==> src/rtl/pipelined_shifter_pkg.sv <==
`default_nettype none
// ============================================================================
//  Module      : shifter_pkg
//  Description : Shared definitions for the pipelined barrel shifter: shift
//                mode encodings, a constant-evaluable clog2, and the layout
//                of the per-stage payload word.
//  Revision    : 1.0 - initial release
// ============================================================================
package shifter_pkg;

    localparam int MODE_BITS = 3;

    localparam logic [MODE_BITS-1:0] MODE_SRA  = 3'b000;
    localparam logic [MODE_BITS-1:0] MODE_SRL  = 3'b001;
    localparam logic [MODE_BITS-1:0] MODE_SLL  = 3'b010;
    localparam logic [MODE_BITS-1:0] MODE_SLL2 = 3'b011;
    localparam logic [MODE_BITS-1:0] MODE_ROR  = 3'b100;
    localparam logic [MODE_BITS-1:0] MODE_ROL  = 3'b101;

    function automatic int clog2(input int value);
        int result;
        int v;
        result = 0;
        v      = value - 1;
        while (v > 0) begin
            result = result + 1;
            v      = v >> 1;
        end
        return result;
    endfunction

    // Payload word, MSB to LSB: {valid, mode, amt, data, carry}.
    // The carry bit is resolved from the original operand before the first
    // mux level, so it only has to ride along with the data afterwards.
    function automatic int payload_bits(input int width);
        return 1 + MODE_BITS + clog2(width) + width + 1;
    endfunction

endpackage
`default_nettype wire

==> src/rtl/pipelined_shifter_if.sv <==
`default_nettype none
// ============================================================================
//  Module      : pipelined_shifter_if
//  Description : Operation/result handshake bundle of the pipelined shifter.
//                slave  : shifter side (takes operations, drives results)
//                master : producer/consumer side
//  Ports       : in_valid/in_ready/in_mode/in_a/in_b   operation channel
//                out_valid/out_ready/out_result/flags  result channel
//  Revision    : 1.0 - initial release
// ============================================================================
interface pipelined_shifter_if #(
    parameter int WIDTH = 32
) ();

    logic             in_valid;
    logic             in_ready;
    logic [2:0]       in_mode;
    logic [WIDTH-1:0] in_a;
    logic [WIDTH-1:0] in_b;
    logic             out_valid;
    logic             out_ready;
    logic [WIDTH-1:0] out_result;
    logic             out_zero;
    logic             out_carry;
    logic             out_neg;
    logic             out_ovf;

    modport slave (
        input  in_valid, in_mode, in_a, in_b, out_ready,
        output in_ready, out_valid, out_result, out_zero, out_carry, out_neg, out_ovf
    );

    modport master (
        output in_valid, in_mode, in_a, in_b, out_ready,
        input  in_ready, out_valid, out_result, out_zero, out_carry, out_neg, out_ovf
    );

endinterface
`default_nettype wire

==> src/rtl/pipelined_shifter_stage.sv <==
`default_nettype none
// ============================================================================
//  Module      : shifter_stage
//  Description : One register slice of the barrel shifter. Applies mux levels
//                LO..HI (level k shifts/rotates by 2**k when amt[k] is set)
//                to the incoming payload and registers the result.
//  Ports       : clk    clock
//                rst    synchronous clear of the slice (valid and data)
//                hold   keep the current contents (pipeline stall)
//                d_in   payload from the previous slice
//                q_out  registered payload to the next slice
//  Revision    : 1.0 - initial release
// ============================================================================
module shifter_stage
    import shifter_pkg::*;
#(
    parameter int WIDTH = 32,
    parameter int LO    = 0,
    parameter int HI    = 0
) (
    input  wire logic                        clk,
    input  wire logic                        rst,
    input  wire logic                        hold,
    input  wire logic [payload_bits(WIDTH)-1:0] d_in,
    output logic      [payload_bits(WIDTH)-1:0] q_out
);

    localparam int SHW = clog2(WIDTH);

    typedef struct packed {
        logic                 valid;
        logic [MODE_BITS-1:0] mode;
        logic [SHW-1:0]       amt;
        logic [WIDTH-1:0]     data;
        logic                 carry;
    } payload_t;

    payload_t         w_in;
    payload_t         w_next;
    payload_t         r_q;
    logic [WIDTH-1:0] w_lvl [LO:HI+1];

    // Single mux level. Arithmetic right shifts keep filling with the top
    // bit, which is still the original sign bit at every level.
    function automatic logic [WIDTH-1:0] apply_level(
        input logic [WIDTH-1:0]     data,
        input logic [MODE_BITS-1:0] mode,
        input int                   level
    );
        int step;
        step = 1 << level;
        case (mode)
            MODE_SRA:            apply_level = $signed(data) >>> step;
            MODE_SRL:            apply_level = data >> step;
            MODE_SLL, MODE_SLL2: apply_level = data << step;
            MODE_ROR:            apply_level = (data >> step) | (data << (WIDTH - step));
            MODE_ROL:            apply_level = (data << step) | (data >> (WIDTH - step));
            default:             apply_level = data;
        endcase
    endfunction

    assign w_in     = d_in;
    assign w_lvl[LO] = w_in.data;

    for (genvar k = LO; k <= HI; k++) begin : g_level
        assign w_lvl[k+1] = w_in.amt[k] ? apply_level(w_lvl[k], w_in.mode, k) : w_lvl[k];
    end

    always_comb begin
        w_next      = w_in;
        w_next.data = w_lvl[HI+1];
    end

    always_ff @(posedge clk) begin
        if (rst) begin
            r_q <= '0;
        end else if (!hold) begin
            r_q <= w_next;
        end
    end

    assign q_out = r_q;

endmodule
`default_nettype wire

==> src/rtl/pipelined_shifter.sv <==
`default_nettype none
// ============================================================================
//  Module      : pipelined_shifter
//  Description : Parametrised pipelined barrel shifter (SRA/SRL/SLL/ROR/ROL)
//                with valid/ready handshake, global stall and Z/C/N/V flags.
//                Operand A gives the shift amount, B gives the data.
//  Ports       : clk, rst  clock and synchronous active-high reset
//                bus       pipelined_shifter_if.slave (operation in, result out)
//  Revision    : 1.0 - initial release
// ============================================================================
module pipelined_shifter
    import shifter_pkg::*;
#(
    parameter int WIDTH  = 32,
    parameter int STAGES = 2
) (
    input wire logic             clk,
    input wire logic             rst,
    pipelined_shifter_if.slave   bus
);

    localparam int SHW = clog2(WIDTH);
    localparam int PW  = payload_bits(WIDTH);
    localparam int PER = SHW / STAGES;

    logic             w_advance;
    logic             w_hold;
    logic [SHW-1:0]   w_amt;
    logic [SHW-1:0]   w_amt_m1;
    logic [SHW-1:0]   w_amt_neg;
    logic             w_right;
    logic             w_left;
    logic             w_carry;
    logic [PW-1:0]    w_pipe [0:STAGES];
    logic [PW-1:0]    w_out;
    logic             w_out_valid;
    logic [WIDTH-1:0] w_out_data;
    logic             w_unused_fields;

    // Global stall: every slice moves together, or none does.
    assign w_advance = ~w_out_valid | bus.out_ready;
    assign w_hold    = ~w_advance;

    assign w_amt     = bus.in_a[SHW-1:0];
    assign w_amt_m1  = w_amt - SHW'(1);
    assign w_amt_neg = SHW'(0) - w_amt;   // WIDTH - n, modulo WIDTH

    // The carry is the last bit to leave B. For the rotates this equals the
    // bit that wraps around to result[WIDTH-1] (ROR) or result[0] (ROL), so
    // it can be taken from B up front just like the shifts.
    always_comb begin
        w_right = (bus.in_mode == MODE_SRA) || (bus.in_mode == MODE_SRL) ||
                  (bus.in_mode == MODE_ROR);
        w_left  = (bus.in_mode == MODE_SLL) || (bus.in_mode == MODE_SLL2) ||
                  (bus.in_mode == MODE_ROL);
        w_carry = 1'b0;
        if (w_amt != '0) begin
            if (w_right) begin
                w_carry = bus.in_b[w_amt_m1];
            end else if (w_left) begin
                w_carry = bus.in_b[w_amt_neg];
            end
        end
    end

    // Stage 0 holds while stalled, so in_valid only matters when advancing.
    assign w_pipe[0] = {bus.in_valid & ~rst, bus.in_mode, w_amt, bus.in_b, w_carry};

    for (genvar s = 0; s < STAGES; s++) begin : g_stage
        localparam int LO = s * PER;
        localparam int HI = (s == STAGES - 1) ? (SHW - 1) : (LO + PER - 1);

        shifter_stage #(
            .WIDTH (WIDTH),
            .LO    (LO),
            .HI    (HI)
        ) u_stage (
            .clk   (clk),
            .rst   (rst),
            .hold  (w_hold),
            .d_in  (w_pipe[s]),
            .q_out (w_pipe[s+1])
        );
    end

    assign w_out       = w_pipe[STAGES];
    assign w_out_valid = w_out[PW-1];
    assign w_out_data  = w_out[WIDTH:1];

    // Mode/amount are not needed past the last mux level; only the low SHW
    // bits of A select the amount.
    assign w_unused_fields = ^{w_out[PW-2:WIDTH+1], bus.in_a[WIDTH-1:SHW]};

    assign bus.in_ready   = w_advance;
    assign bus.out_valid  = w_out_valid;
    assign bus.out_result = w_out_data;
    assign bus.out_carry  = w_out[0];
    // Zero is qualified by valid so an empty/reset pipeline reports 0.
    assign bus.out_zero   = w_out_valid & ~|w_out_data;
    assign bus.out_neg    = w_out_data[WIDTH-1];
    assign bus.out_ovf    = 1'b0;

endmodule
`default_nettype wire

==> src/flat_wrapper.sv <==
// flat-port wrapper written by rule: the top's interface ports become plain ports
module pipelined_shifter_flat import shifter_pkg::*;
#(
    parameter int WIDTH  = 32,
    parameter int STAGES = 2
)
  (clk, rst, bus_in_valid, bus_in_mode, bus_in_a, bus_in_b, bus_out_ready, bus_in_ready, bus_out_valid, bus_out_result, bus_out_zero, bus_out_carry, bus_out_neg, bus_out_ovf);
  pipelined_shifter_if #(.WIDTH(WIDTH)) bus_i ();
  input wire logic clk;
  input wire logic rst;
  input wire logic [$bits(bus_i.in_valid)-1:0] bus_in_valid;
  input wire logic [$bits(bus_i.in_mode)-1:0] bus_in_mode;
  input wire logic [$bits(bus_i.in_a)-1:0] bus_in_a;
  input wire logic [$bits(bus_i.in_b)-1:0] bus_in_b;
  input wire logic [$bits(bus_i.out_ready)-1:0] bus_out_ready;
  output wire logic [$bits(bus_i.in_ready)-1:0] bus_in_ready;
  output wire logic [$bits(bus_i.out_valid)-1:0] bus_out_valid;
  output wire logic [$bits(bus_i.out_result)-1:0] bus_out_result;
  output wire logic [$bits(bus_i.out_zero)-1:0] bus_out_zero;
  output wire logic [$bits(bus_i.out_carry)-1:0] bus_out_carry;
  output wire logic [$bits(bus_i.out_neg)-1:0] bus_out_neg;
  output wire logic [$bits(bus_i.out_ovf)-1:0] bus_out_ovf;
  assign bus_i.in_valid = bus_in_valid;
  assign bus_i.in_mode = bus_in_mode;
  assign bus_i.in_a = bus_in_a;
  assign bus_i.in_b = bus_in_b;
  assign bus_i.out_ready = bus_out_ready;
  assign bus_in_ready = bus_i.in_ready;
  assign bus_out_valid = bus_i.out_valid;
  assign bus_out_result = bus_i.out_result;
  assign bus_out_zero = bus_i.out_zero;
  assign bus_out_carry = bus_i.out_carry;
  assign bus_out_neg = bus_i.out_neg;
  assign bus_out_ovf = bus_i.out_ovf;
  pipelined_shifter #(.WIDTH(WIDTH), .STAGES(STAGES)) u_core (.clk(clk), .rst(rst), .bus(bus_i));
endmodule
==> config.mk <==
export PLATFORM = asap7
export DESIGN_NAME = pipelined_shifter_flat
export DESIGN_NICKNAME = d
export VERILOG_FILES = /design/src/rtl/pipelined_shifter_pkg.sv /design/src/rtl/pipelined_shifter_if.sv /design/src/rtl/pipelined_shifter_stage.sv /design/src/rtl/pipelined_shifter.sv /design/src/flat_wrapper.sv
export SDC_FILE = /design/constraint.sdc
export NUM_CORES = 1
export LEC_CHECK = 0
export ABC_AREA = 0
export BUFFER_PORTS_ARGS = -buffer_cell BUFx2_ASAP7_75t_R
export CAP_MARGIN = 30
export CORE_ASPECT_RATIO = 0.75
export CORE_MARGIN = 1.2
export CORE_UTILIZATION = 55
export CORNER = WC
export CTS_BUF_LIST = BUFx2_ASAP7_75t_R
export DETAILED_ROUTE_END_ITERATION = 8
export GPL_TIMING_DRIVEN = 0
export PLACE_DENSITY_LB_ADDON = 0.12
export SETUP_SLACK_MARGIN = 30.0
export SYNTH_ARGS = -nofsm -noshare
export SYNTH_HDL_FRONTEND = slang
export SYNTH_SLANG_ARGS = --single-unit
==> constraint.sdc <==
# times in ps, capacitances in fF
create_clock -name clk -period 450 [get_ports clk]
set_clock_uncertainty 5 [all_clocks]
set_input_delay 45 -clock clk [delete_from_list [all_inputs] [get_ports clk]]
set_output_delay 45 -clock clk [all_outputs]
set_load 0.5 [all_outputs]
After elaboration in Yosys (flattened, before gate mapping)
Cells that the tools add are included.
Operators by class
  multipliers: 0
  shifts and indexed selects: 0
  divide/modulo/power cells: 0
  bitwise operators: 14
  eq/ne operators: 10
  multiplexer cells: 17
  add/subtract/negate cells: 2
  reduce and logical (&&, ||, !) cells: 12
  magnitude comparators: 2
Operators by type and width (number)
  $pmux 32 s5: 4
  $mux 32: 5
  $pmux 32 s4: 1
  $or 24x32->32: 1
  $or 28x32->32: 1
  $or 30x32->32: 1
  $or 31x32->32: 1
  $or 32x1->32: 1
  $or 32x16->32: 1
  $or 32x2->32: 1
  $or 32x4->32: 1
  $or 32x8->32: 1
  $reduce_or 32->1: 1
  $eq 3x2->1 const B: 4
  $eq 3x3->1 const B: 4
  $lt 5x6->1 const B: 2
  $bmux 1 s5: 2
  $eq 3x1->1 const B: 2
  $logic_not 3->1: 2
  $reduce_or 2->1: 3
  $mux 1: 5
  $reduce_bool 5->1: 1
  $sub 1x5->5 const A: 1
  $sub 5x1->5 const B: 1
  other kinds (5): 10
Word-level totals
  memories kept: 0
  register bits: 76
  word-level logic and storage cells: 65
  output and inout port bits: 38
  bits in latches: 0
  bits in read-only memories: 0
  input bits: 71
  RAM bits: 0

Logic depth before layout (Yosys ltp)
Gate-level depths: netlist (run 1).
  word-level depth: 10
  depth in mapped cells: 11

Hierarchy
From an unflattened synthesis (run 1), not the netlist that was laid out.
Unflattened totals
  cell total of the unflattened synthesis: 1223
  area, all modules: 136.979 um2
Modules (own cells, without submodules)
  shifter_stage at u_core.g_stage[1].u_stage: cells an instance 606, instances 1, area each 68.132 um2, seq. area each 12.247 um2
  shifter_stage at u_core.g_stage[0].u_stage: cells an instance 476, instances 1, area each 56.016 um2, seq. area each 12.247 um2
  pipelined_shifter: cells an instance 141, instances 1, area each 12.830 um2, seq. area each 0.000 um2

Worst setup path before layout (run 1)
No wires, ideal clock.
  path kind: register -> register
  start point: register u_core.g_stage[0].u_stage.r_q (netlist bit u_core.g_stage[0].u_stage.q_out[40])
  end point: register u_core.g_stage[1].u_stage.r_q (netlist bit u_core.g_stage[1].u_stage.q_out[20])
  library setup time: 7.9 ps
  period minus slack after synthesis: 508.0 ps
  arrival time: 495.1 ps
  slack: -58.0 ps
  data required time: 437.1 ps
  buffers on the path: 4
  stages on the path, launching flop included: 12
  cells stage by stage: DFFHQNx1 BUFx6f OR2x2 BUFx6f NAND2x2 BUFx6f AO32x1 AOI21x1 AO222x2 OA22x2 OA211x2 BUFx6f
On the way
  longest elaborated chain between the ends: 10
  elaborated cells on any way between the ends: 17
  classes of those cells: eq/ne (5); mux (6); bitwise (3); reduce/logical (3)
Ends and longest elaborated chain
  start: declaration: line pipelined_shifter_stage.sv:40  | payload_t r_q;
  start signal: assignment: line pipelined_shifter_stage.sv:78  | r_q <= w_next;
  $eq 3x2->1: line pipelined_shifter_stage.sv:52  | case (mode)
  $reduce_or 2->1: line pipelined_shifter_stage.sv:52
  $pmux 32 s5: line pipelined_shifter_stage.sv:52
  $mux 32: line pipelined_shifter_stage.sv:66  | assign w_lvl[k+1] = w_in.amt[k] ? apply_level(w_lvl[k], w_in.mode, k) : w_lvl[k];
  $or 32x8->32 / $or 24x32->32 (equally long branches): line pipelined_shifter_stage.sv:57, pipelined_shifter_stage.sv:56
  $pmux 32 s5: line pipelined_shifter_stage.sv:52
  $mux 32: line pipelined_shifter_stage.sv:66
  $or 32x16->32: line pipelined_shifter_stage.sv:56, pipelined_shifter_stage.sv:57
  $pmux 32 s4: line pipelined_shifter_stage.sv:52
  $mux 32 *: line pipelined_shifter_stage.sv:66
  end signal: assignment: line pipelined_shifter_stage.sv:78
  end: declaration: line pipelined_shifter_stage.sv:40
Mark *: on every way between the ends. The rest lies on a longest branch, timed or not.
A chain may end at the register's enable or synchronous reset.

Worst setup path after layout (run 1)
Same ends and word-level chain as after synthesis.

==> run metrics, run 1 <==
worst reg-to-reg setup slack=-97 ps; area of the multi-input gates=80.42 um^2; routed wire length=3989 um; fmax=1827 MHz; drt first pass iters=5; number of global-route vias before repair=9626; critical path required time=554 ps; Final setup violation count=33; Crit. End Element=flip-flop; CTS clk-pin slew, worst paths=63 ps; clock root buffer=BUFx2; Final WS setup=-97.28 ps; most frequent cells after synthesis=AO21x1 (96), BUFx2 (96), AO221x1 (87); H-tree depth=3; Synth top area share=0.1915; diode count=0; Period minus WS final=547.3 ps; M4 usage=0.09366; Worst Min Path Start=bus_out_ready; register bit total from synthesis=74; top cells by area, synth=DFFHQNx1 (19%), AO221x1 (11%), AO21x1 (7.5%); Initial Util=0.5631; CP max FO=6; largest net degree at the start of global routing=13; FILL cells=1148; clk sink count=74; synthesis-to-layout area growth=16.21%; yosys warns=1; global routing usage on M2=0.4129; dpl cells=1138; Total Power=0.5718 mW; Worst EP arrival=651 ps; worst hold path stage count=3; register area share after synthesis=0.1915; vias per cell=9.875; post-DP HPWL=2995 um; distinct cell type count after synthesis=40; VDD IR-drop max=2.283 mV; Final Hold Viols=0; register area=21.58 um^2; Routed Antenna Nets=0; R2R cell count=11; Final Util=0.6544; CTS tree=done; layer with the highest usage=M2; Setup Crit Path Kind=flip-flop to flip-flop; worst r2r dst=u_core.g_stage[1].u_stage.q_out[20]; global router's overall resource usage=0.1639; hold endpoint=u_core.g_stage[1].u_stage.q_out[23]; Ports=109; Worst setup SP type=flip-flop; grt M3 use=0.2637; synthesized area=112.7 um^2; failing checks=negative setup slack; DRC errors left=0; Max-Cap Viols=0; Synth async-reset ratio=0; DRT iter0 DRCs=530; I/O Buffers=78; Power Density=4366 nW/um^2; Worst-Margin Slew=143.1 ps; mean post-synth cell area=0.1162 um^2; GP Congestion=0.6930; Period Utilization, post-route=1.216; die width=18.93 um; Pleak=1530 nW; Die Ht=14.80 um; Post-Syn Nets=1041; Rows=45; Largest register FFs=74; Cells after Synth=970; layout cell share with drive strength beyond 1=0.4496; full die area=280.1 um^2; first-pass GRT wire length=5662 um; clock latency on the worst-skew pair=108 ps; clk buf depth=2; Slew Limit Fails=0; Core Area=200.1 um^2; via count=11.96k; Routed wire per std cell=3.294 um; Nets=1188; Final Instance Count excl. Fillers=1211; number of buffers created by CTS=9; R2R Path Start=u_core.g_stage[0].u_stage.q_out[40]; Synth area leader=DFFHQNx1; Slew HR=0.5528; GRT Residual Overflow=0; Hold Path Class=primary input to flip-flop; unrepaired setup endpoints after global routing=true; status=finished with violations; Main synth FF type=DFFHQNx1
-- metal layers --
metal  wire length, um  share of wire  up-vias
M5                 133          0.033       41
M3                1526           0.38     1707
M4                1005           0.25      246
M7                   0              0        -
M6                  38         0.0095        0
M2                1285           0.32     5952
M1                   -              -     4013
-- final cells by class --
class / instances / share of cell area
Inverter: 76 / 0.02694
Tap cell: 90 / 0.02004
Timing Repair Buffer: 135 / 0.08094
Tie cell: 1 / 0.0003340
Clock buffer: 10 / 0.005567
Clock inverter: 5 / 0.002895
Sequential cell: 74 / 0.1648
Buffer: 108 / 0.08439
Multi-Input combinational cell: 712 / 0.6141
-- metrics by stage --
step           setup WS (ps)  hold WS, ps  TNS [ps]  instance area (um^2)
2_1_floorplan         -56.34        68.71    -846.0                 113.7
3_3_place_gp          -101.2        80.18     -3309                 122.0
4_1_cts               -85.89        1.622     -2083                 128.1
6_report              -97.28        5.591     -2531                 131.0
5_1_grt               -100.1        2.065     -2713                 131.0
3_5_place_dp          -100.7        83.02     -3350                 122.0
-- worst max-delay path, stage by stage (launching register included) --
cell,delay (ps)
DFFHQNx1,92
BUFx6f,37
OR2x2,37
BUFx6f,32
NAND2x2,32
BUFx3,39
AO32x1,48
AOI21x1,26
AO222x2,73
OA22x2,42
OA211x2,55
BUFx6f,27
-- timing repair --
action                                  in CTS  in global routing
endpoints found under the setup margin      68                 34
endpoints found under the hold margin        2                  0
pin swaps                                   28                 12
setup buffers                               31                 17
hold buffers                                 2                  0
cloned                                       7                  1
gates resized for setup                     69                 40
-- worst max path at each step --
| stage | end | depth (start not counted) | slack [ps] | startpoint |
|---|---|---|---|---|
| 2_1_floorplan | u_core.g_stage[1].u_stage.q_out[20] | 11 | -56 | u_core.g_stage[0].u_stage.q_out[40] |
| 3_3_place_gp | u_core.g_stage[1].u_stage.q_out[20] | 11 | -101 | u_core.g_stage[0].u_stage.q_out[40] |
| 3_5_place_dp | u_core.g_stage[1].u_stage.q_out[20] | 11 | -101 | u_core.g_stage[0].u_stage.q_out[40] |
| 4_1_cts | u_core.g_stage[1].u_stage.q_out[20] | 11 | -86 | u_core.g_stage[0].u_stage.q_out[40] |
| 5_1_grt | u_core.g_stage[1].u_stage.q_out[20] | 11 | -100 | u_core.g_stage[0].u_stage.q_out[40] |
| 6_report | u_core.g_stage[1].u_stage.q_out[20] | 11 | -97 | u_core.g_stage[0].u_stage.q_out[40] |
-- kinds of logic (layout without fill, tap and decap cells) --
family,Yosys count,in the layout,synth area share
AOI/OAI and AO/OA,492,492,0.5256
other,1,1,0.0003881
xor gates and xnor gates,3,3,0.004270
buffers and inverters,184,334,0.1032
and+or+nand+nor,216,217,0.1751
DFF,74,74,0.1915
-- layout by cell type (no fill, tap or decap), types with 4 or more instances in the layout --
cell type,instances
OR3x1,30
AO21x1,96
OR4x1,5
AOI221x1,7
AND2x2,34
OA222x2,5
BUFx12f,7
AO22x2,9
BUFx3,42
AOI21x1,52
AOI211x1,6
NOR2x1,17
INVx1,70
NOR3x1,4
BUFx6f,27
NAND2x2,4
NAND2x1,60
OA31x2,6
INVx3,4
OAI21x1,26
OA22x2,6
DFFHQNx1,74
AND3x1,19
OA211x2,72
AOI22x1,9
AO221x1,87
OR2x2,17
AND4x1,13
OA21x2,67
BUFx2,176
AND2x4,5
AO32x1,34
-- power by group --
group	switching [mW]	internal [mW]
clock network	0.0577	0.0214
registers	0.0221	0.177
logic	0.147	0.146
total	0.227	0.344
(Power assumes the default switching activity.)
==> inputs of run 2 (changes only) <==
Settings changed: REMOVE_ABC_BUFFERS set to 1.
==> run 2 against run 1 <==
Net effect:
- the run still ends with negative setup slack unresolved
- sequential share of layout area shrank 0.97 points
- register-to-register slack improved by 3 ps
- worst hold slack got worse by 0.95 ps
- global-route usage decreased by 0.58 points
- largest cell class unchanged
==> run metrics, run 2 (synthesis results as in run 1) <==
status=finished with violations; failing checks=negative setup slack; Die Ht=14.80 um (unchanged); number of global-route vias before repair=10.06k (+4.5%); critical path required time=400 ps (-154 ps); commonest non-fill, non-tap cell in the layout=BUFx2; die width=18.93 um (unchanged); Power Density=4210 nW/um^2 (-3.6%); clock root buffer=BUFx2; via count=12.11k (+1.2%); fmax=1808 MHz (-1.0%); Period minus WS final=553.0 ps (+5.731 ps); VDD IR-drop max=2.398 mV (+5.0%); Largest register FFs=74 (unchanged); routed wire length=3934 um (-1.4%); vias per cell=9.844 (-0.32%); Core Area=200.1 um^2 (unchanged); Worst-Margin Slew=306.2 ps (+163.1 ps); Final WS setup=-103.0 ps (-5.731 ps); post-DP HPWL=2443 um (-18%); Initial Util=0.5631 (unchanged); drt first pass iters=4 (-1); clk sink count=74 (unchanged); Max-Cap Viols=0 (unchanged); Routed Antenna Nets=0 (unchanged); layout cell share with drive strength beyond 1=0.4728 (+0.02321); clk buf depth=2 (unchanged); Crit. End Element=primary output; hold slack=4.645 ps (-0.9456 ps); Slew HR=0.04300 (-0.5098); Final Hold Viols=0 (unchanged); Period Utilization, post-route=1.229 (+0.01274); Final Instance Count excl. Fillers=1230 (+1.6%); commonest non-fill, non-tap cells in the layout=BUFx2 (149), AO21x1 (94), AO221x1 (87), OA211x2 (72), OA21x2 (72); CTS clk-pin slew, worst paths=63 ps (about the same); synthesis-to-layout area growth=23.83%; number of buffers created by CTS=9 (unchanged); Final Util=0.6973 (+0.04292); clock latency on the worst-skew pair=110 ps (+2 ps); Slew Limit Fails=0 (unchanged); area of the multi-input gates=83.25 um^2 (+3.5%); worst slack, placed=-260.3 ps (-159.5 ps); Ports=109 (unchanged); GP Congestion=0.6440 (-7.1%); CTS tree=done; full die area=280.1 um^2 (unchanged); DRC errors left=0 (unchanged); Setup Crit Path Kind=flip-flop to primary output; Rows=45 (unchanged); Final setup violation count=72 (+120%); CP max FO=2 (-4); largest net degree at the start of global routing=53 (+40); Pleak=1773 nW (+16%); H-tree depth=3 (unchanged); I/O Buffers=80 (+2.6%); Worst EP arrival=503 ps (-148 ps); global router's overall resource usage=0.1581 (-0.005770); DRT iter0 DRCs=634 (+20%); unrepaired setup endpoints after global routing=true; diode count=0 (unchanged); FILL cells=1006 (-12%); dpl cells=1050 (-7.7%); GRT Residual Overflow=0 (unchanged); first-pass GRT wire length=5550 um (-2.0%); Worst setup SP type=flip-flop; Routed wire per std cell=3.198 um (-2.9%); Hold Path Class=primary input to flip-flop; Nets=1206 (+1.5%); register area=21.64 um^2 (+0.27%)
run 2: cell types whose count changed in the layout (fill, tap and decap cells not counted), moves of 11 or more:
cell | previous run | this run
BUFx12f | 7 | 23
NAND2x2 | 4 | 15
BUFx6f | 27 | 57
BUFx2 | 176 | 149
BUFx3 | 42 | 23
run 2: critical path: stages, from the launching register on:
cell and delay, ps:
DFFHQNx1 107, AND4x1 58, AND5x1 63, AND4x1 46, AND4x1 50, AND4x1 45, BUFx3 26
run 2: per-stage QoR:
stage          setup TNS (ps)  power, mW  area, um^2
2_1_floorplan          -31031     0.3844       104.4
3_3_place_gp           -50886     0.4432       112.9
3_5_place_dp           -14269     0.4462       115.8
4_1_cts                 -3310     0.5634       134.8
5_1_grt                 -5278     0.5987       139.5
6_report                -4853     0.5876       139.5
run 2: final timing paths:
check	from	endpoint	slack (ps)	cells past startpoint
worst min-delay path	bus_in_b[12]	u_core.g_stage[0].u_stage.q_out[11]	5	4
worst min register to register	u_core.g_stage[0].u_stage.q_out[41]	u_core.g_stage[1].u_stage.q_out[41]	84	1
worst max register to register	u_core.g_stage[0].u_stage.q_out[39]	u_core.g_stage[1].u_stage.q_out[27]	-94	9
worst max-delay path	u_core.g_stage[1].u_stage.q_out[22]	bus_out_zero	-103	6
run 2: area by class of cell:
class | instances | area share
multi-input cells | 726 | 0.5966
repair buffers | 246 | 0.1943
flip-flops and latches | 74 | 0.1551
inverters | 76 | 0.02591
well taps | 90 | 0.01881
clock buffers | 9 | 0.004702
clock inverters | 7 | 0.003866
repair inverters | 1 | 0.0004179
tie cells | 1 | 0.0003134
run 2: routing by layer:
metal	up-vias	global-route usage	routed length [um]
M2	6060	0.3800	1219
M7	-	0.001042	0
M6	4	0.003803	60
M4	246	0.09970	932
M5	66	0.03082	140
M3	1663	0.2623	1581
M1	4069	-	-
run 2: where the power goes:
| part | internal (mW) | switching, mW | total, mW |
|---|---|---|---|
| registers | 0.177 | 0.0243 | 0.201 |
| clock network | 0.0216 | 0.0610 | 0.0825 |
| logic | 0.156 | 0.146 | 0.304 |
run 2: timing repair:
| item | 4_1_cts | 5_1_grt |
|---|---|---|
| pin swaps | 106 | 45 |
| endpoints found under the setup margin | 76 | 76 |
| setup buffers | 107 | 30 |
| hold endpoints to repair | 2 | 6 |
| cloned | 18 | 1 |
| hold buffers | 2 | 6 |
| resized for setup | 183 | 41 |
==> inputs of run 3 (changes only) <==
Settings changed: CORE_UTILIZATION 55 to 65, SLEW_MARGIN set to 5.
Clock period 450 ps to 683 ps, I/O delays scaled along.
==> run 3 against run 2 <==
Net effect:
- the run now ends clean
- final area shrank 16%
- final cell count shrank 14%
- first-iteration DRC count shrank 21%
- power shrank 41%
- clock power shrank 39%
- worst hold slack gained 6.2 ps
- global-route usage shrank 0.73 points
- wire length shrank 19%
- die area shrank 13%
- critical path depth grew 1
- utilization grew 0.62 points
- critical endpoint is now u_core.g_stage[1].u_stage.q_out[27]
==> run metrics, run 3 (synthesis results as in run 1) <==
status=completed; Clock power frac=0.146 (+0.006); Pleak=1276 nW (-28%); Hold Path Class=primary input to flip-flop; sequential share of power=0.384 (+0.041); synthesis-to-layout area growth=4.503%; vias per cell=10.20 (+3.6%); Power Density=2939 nW/um^2 (-30%); full die area=243.0 um^2 (-13%); DRC errors left=0 (unchanged); CTS Hold Bufs=0 (-2); clock root buffer=BUFx2; Worst setup SP type=flip-flop; Worst EP arrival=758 ps (+255 ps); Worst-Margin Slew=256.5 ps (-49.73 ps); commonest non-fill, non-tap cells in the layout=AO21x1 (95), BUFx2 (91), AO221x1 (87), OA211x2 (72), INVx1 (72); CTS tree=done; Final Hold Viols=0 (unchanged); H-tree depth=3 (unchanged); post-DP HPWL=2397 um (-1.9%); Routed wire per std cell=3.005 um (-6.1%); VDD IR-drop max=1.692 mV (-29%); Period Utilization, post-route=0.9638; Slew Limit Fails=0 (unchanged); die width=17.60 um (-7.0%); DRT iter0 DRCs=504 (-21%); Setup Crit Path Kind=flip-flop to flip-flop; Final WS setup=24.72 ps (+127.7 ps); R2R Path Start=u_core.g_stage[0].u_stage.q_out[39]; Max-Cap Viols=0 (unchanged); number of buffers created by CTS=9 (unchanged); CP max FO=37 (+35); Nets=1047 (-13%); dpl cells=1041 (-0.86%); first-pass GRT wire length=4749 um (-14%); clk sink count=74 (unchanged); Final Instance Count excl. Fillers=1063 (-14%); drt first pass iters=4 (unchanged); Routed Antenna Nets=0 (unchanged); Largest register FFs=74 (unchanged); worst slack, placed=-34.43 ps (+225.8 ps); number of global-route vias before repair=8942 (-11%); Int Pwr=0.2098 mW (-41%); Post-DP Area=115.5 um^2 (-0.33%); clk buf depth=2 (unchanged); GP Congestion=0.6821 (+5.9%); hold slack=10.88 ps (+6.234 ps); Slew HR=0.1984 (+0.1554); Core Area=167.4 um^2 (-16%); commonest non-fill, non-tap cell in the layout=AO21x1; Net Switching=0.1351 mW (-42%); Sw Ratio=0.3902 (-0.003108); DR WL M3=1363 um (-14%); post-route cell area=117.8 um^2 (-16%); WL M2=988 um (-19%); critical path required time=783 ps (+383 ps); I/O Buffers=80 (unchanged); clock latency on the worst-skew pair=106 ps (-4 ps); Ports=109 (unchanged); Final setup violation count=0 (-100%); unrepaired setup endpoints after global routing=false; Final TNS setup=0 ps (+4853 ps); fmax=1519 MHz; WL M4=728 um (-22%); layout cell share with drive strength beyond 1=0.3568 (-0.1160); Combinational Power Share=0.470 (-0.047); Initial Util=0.6733 (+0.1101); routed wire length=3194 um (-19%); largest net degree at the start of global routing=57 (+7.5%); Crit. End Element=flip-flop; global router's overall resource usage=0.1508 (-0.007340); Rows=41 (-8.9%); diode count=0 (unchanged); via count=10.84k (-10%); Die Ht=13.80 um (-6.7%); Critical path origin=u_core.g_stage[0].u_stage.q_out[39]; Worst Min Path Start=bus_in_valid; CTS clk-pin slew, worst paths=57 ps (-6 ps); Period minus WS final=658.3 ps; GRT Residual Overflow=0 (unchanged)
run 3: changes by cell type in the layout (fill, tap and decap cells not counted), sizes merged:
cell and delta:
AND2 -4, BUF -142, INV -3, NAND2 -6, OA21 -4
run 3: final timing paths:
check / depth (start not counted) / slack, ps / to
worst max-delay path: 7 / 25 / u_core.g_stage[1].u_stage.q_out[27]
worst min-delay path: 3 / 11 / u_core.g_stage[0].u_stage.q_out[41]
worst max register to register: 7 / 25 / u_core.g_stage[1].u_stage.q_out[27]
worst min register to register: 1 / 83 / u_core.g_stage[1].u_stage.q_out[41]
run 3: timing repair:
item | 4_1_cts | 5_1_grt
gates cloned | 0 | 1
resized for setup | 4 | 0
setup buffers | 1 | 0
endpoints found under the hold margin | 0 | 0
pin swaps | 0 | 1
setup endpoints to repair | 36 | 14
run 3: through the flow:
step                total power, mW  utilization
floorplan                    0.2536            -
global placement             0.2895       0.6729
detailed placement           0.2937       0.6898
CTS                          0.3396       0.6976
global route                 0.3536       0.7036
finish                       0.3461       0.7036
run 3: metal layers:
| metal | up-vias | global-route usage | part of all wire |
|---|---|---|---|
| M1 | 3733 | - | - |
| M2 | 5501 | 0.3853 | 0.31 |
| M3 | 1420 | 0.2637 | 0.43 |
| M4 | 169 | 0.06588 | 0.23 |
| M5 | 17 | 0.02790 | 0.029 |
| M6 | 2 | 0 | 0.0053 |
| M7 | - | 0 | 0.00063 |
run 3: worst max-delay path, cell delays in order, from the launching register on:
cell and delay [ps]:
DFFHQNx2 166, OR2x2 81, NAND2x2 101, AO32x1 96, AOI21x1 33, AO221x1 54, OA211x2 57, OA211x2 49
run 3: layout make-up:
type,instances,area (um^2)
Clock buffer,11,0.8019
Clock inverter,5,0.3062
Fill cell,933,49.62
Inverter,76,3.397
Multi-Input combinational cell,712,79.61
Sequential cell,74,21.62
Tap cell,82,2.391
Tie cell,1,0.04374
Timing Repair Buffer,102,9.594
run 3: power groups by stage:
stage | Sequential (mW) | Combinational (mW) | Clock (mW)
after global placement | 0.136 | 0.153 | 0
after global routing | 0.133 | 0.168 | 0.0522
final | 0.133 | 0.163 | 0.0504
after CTS | 0.132 | 0.158 | 0.0494
after detailed placement | 0.136 | 0.157 | 0
after floorplan | 0.132 | 0.122 | 0
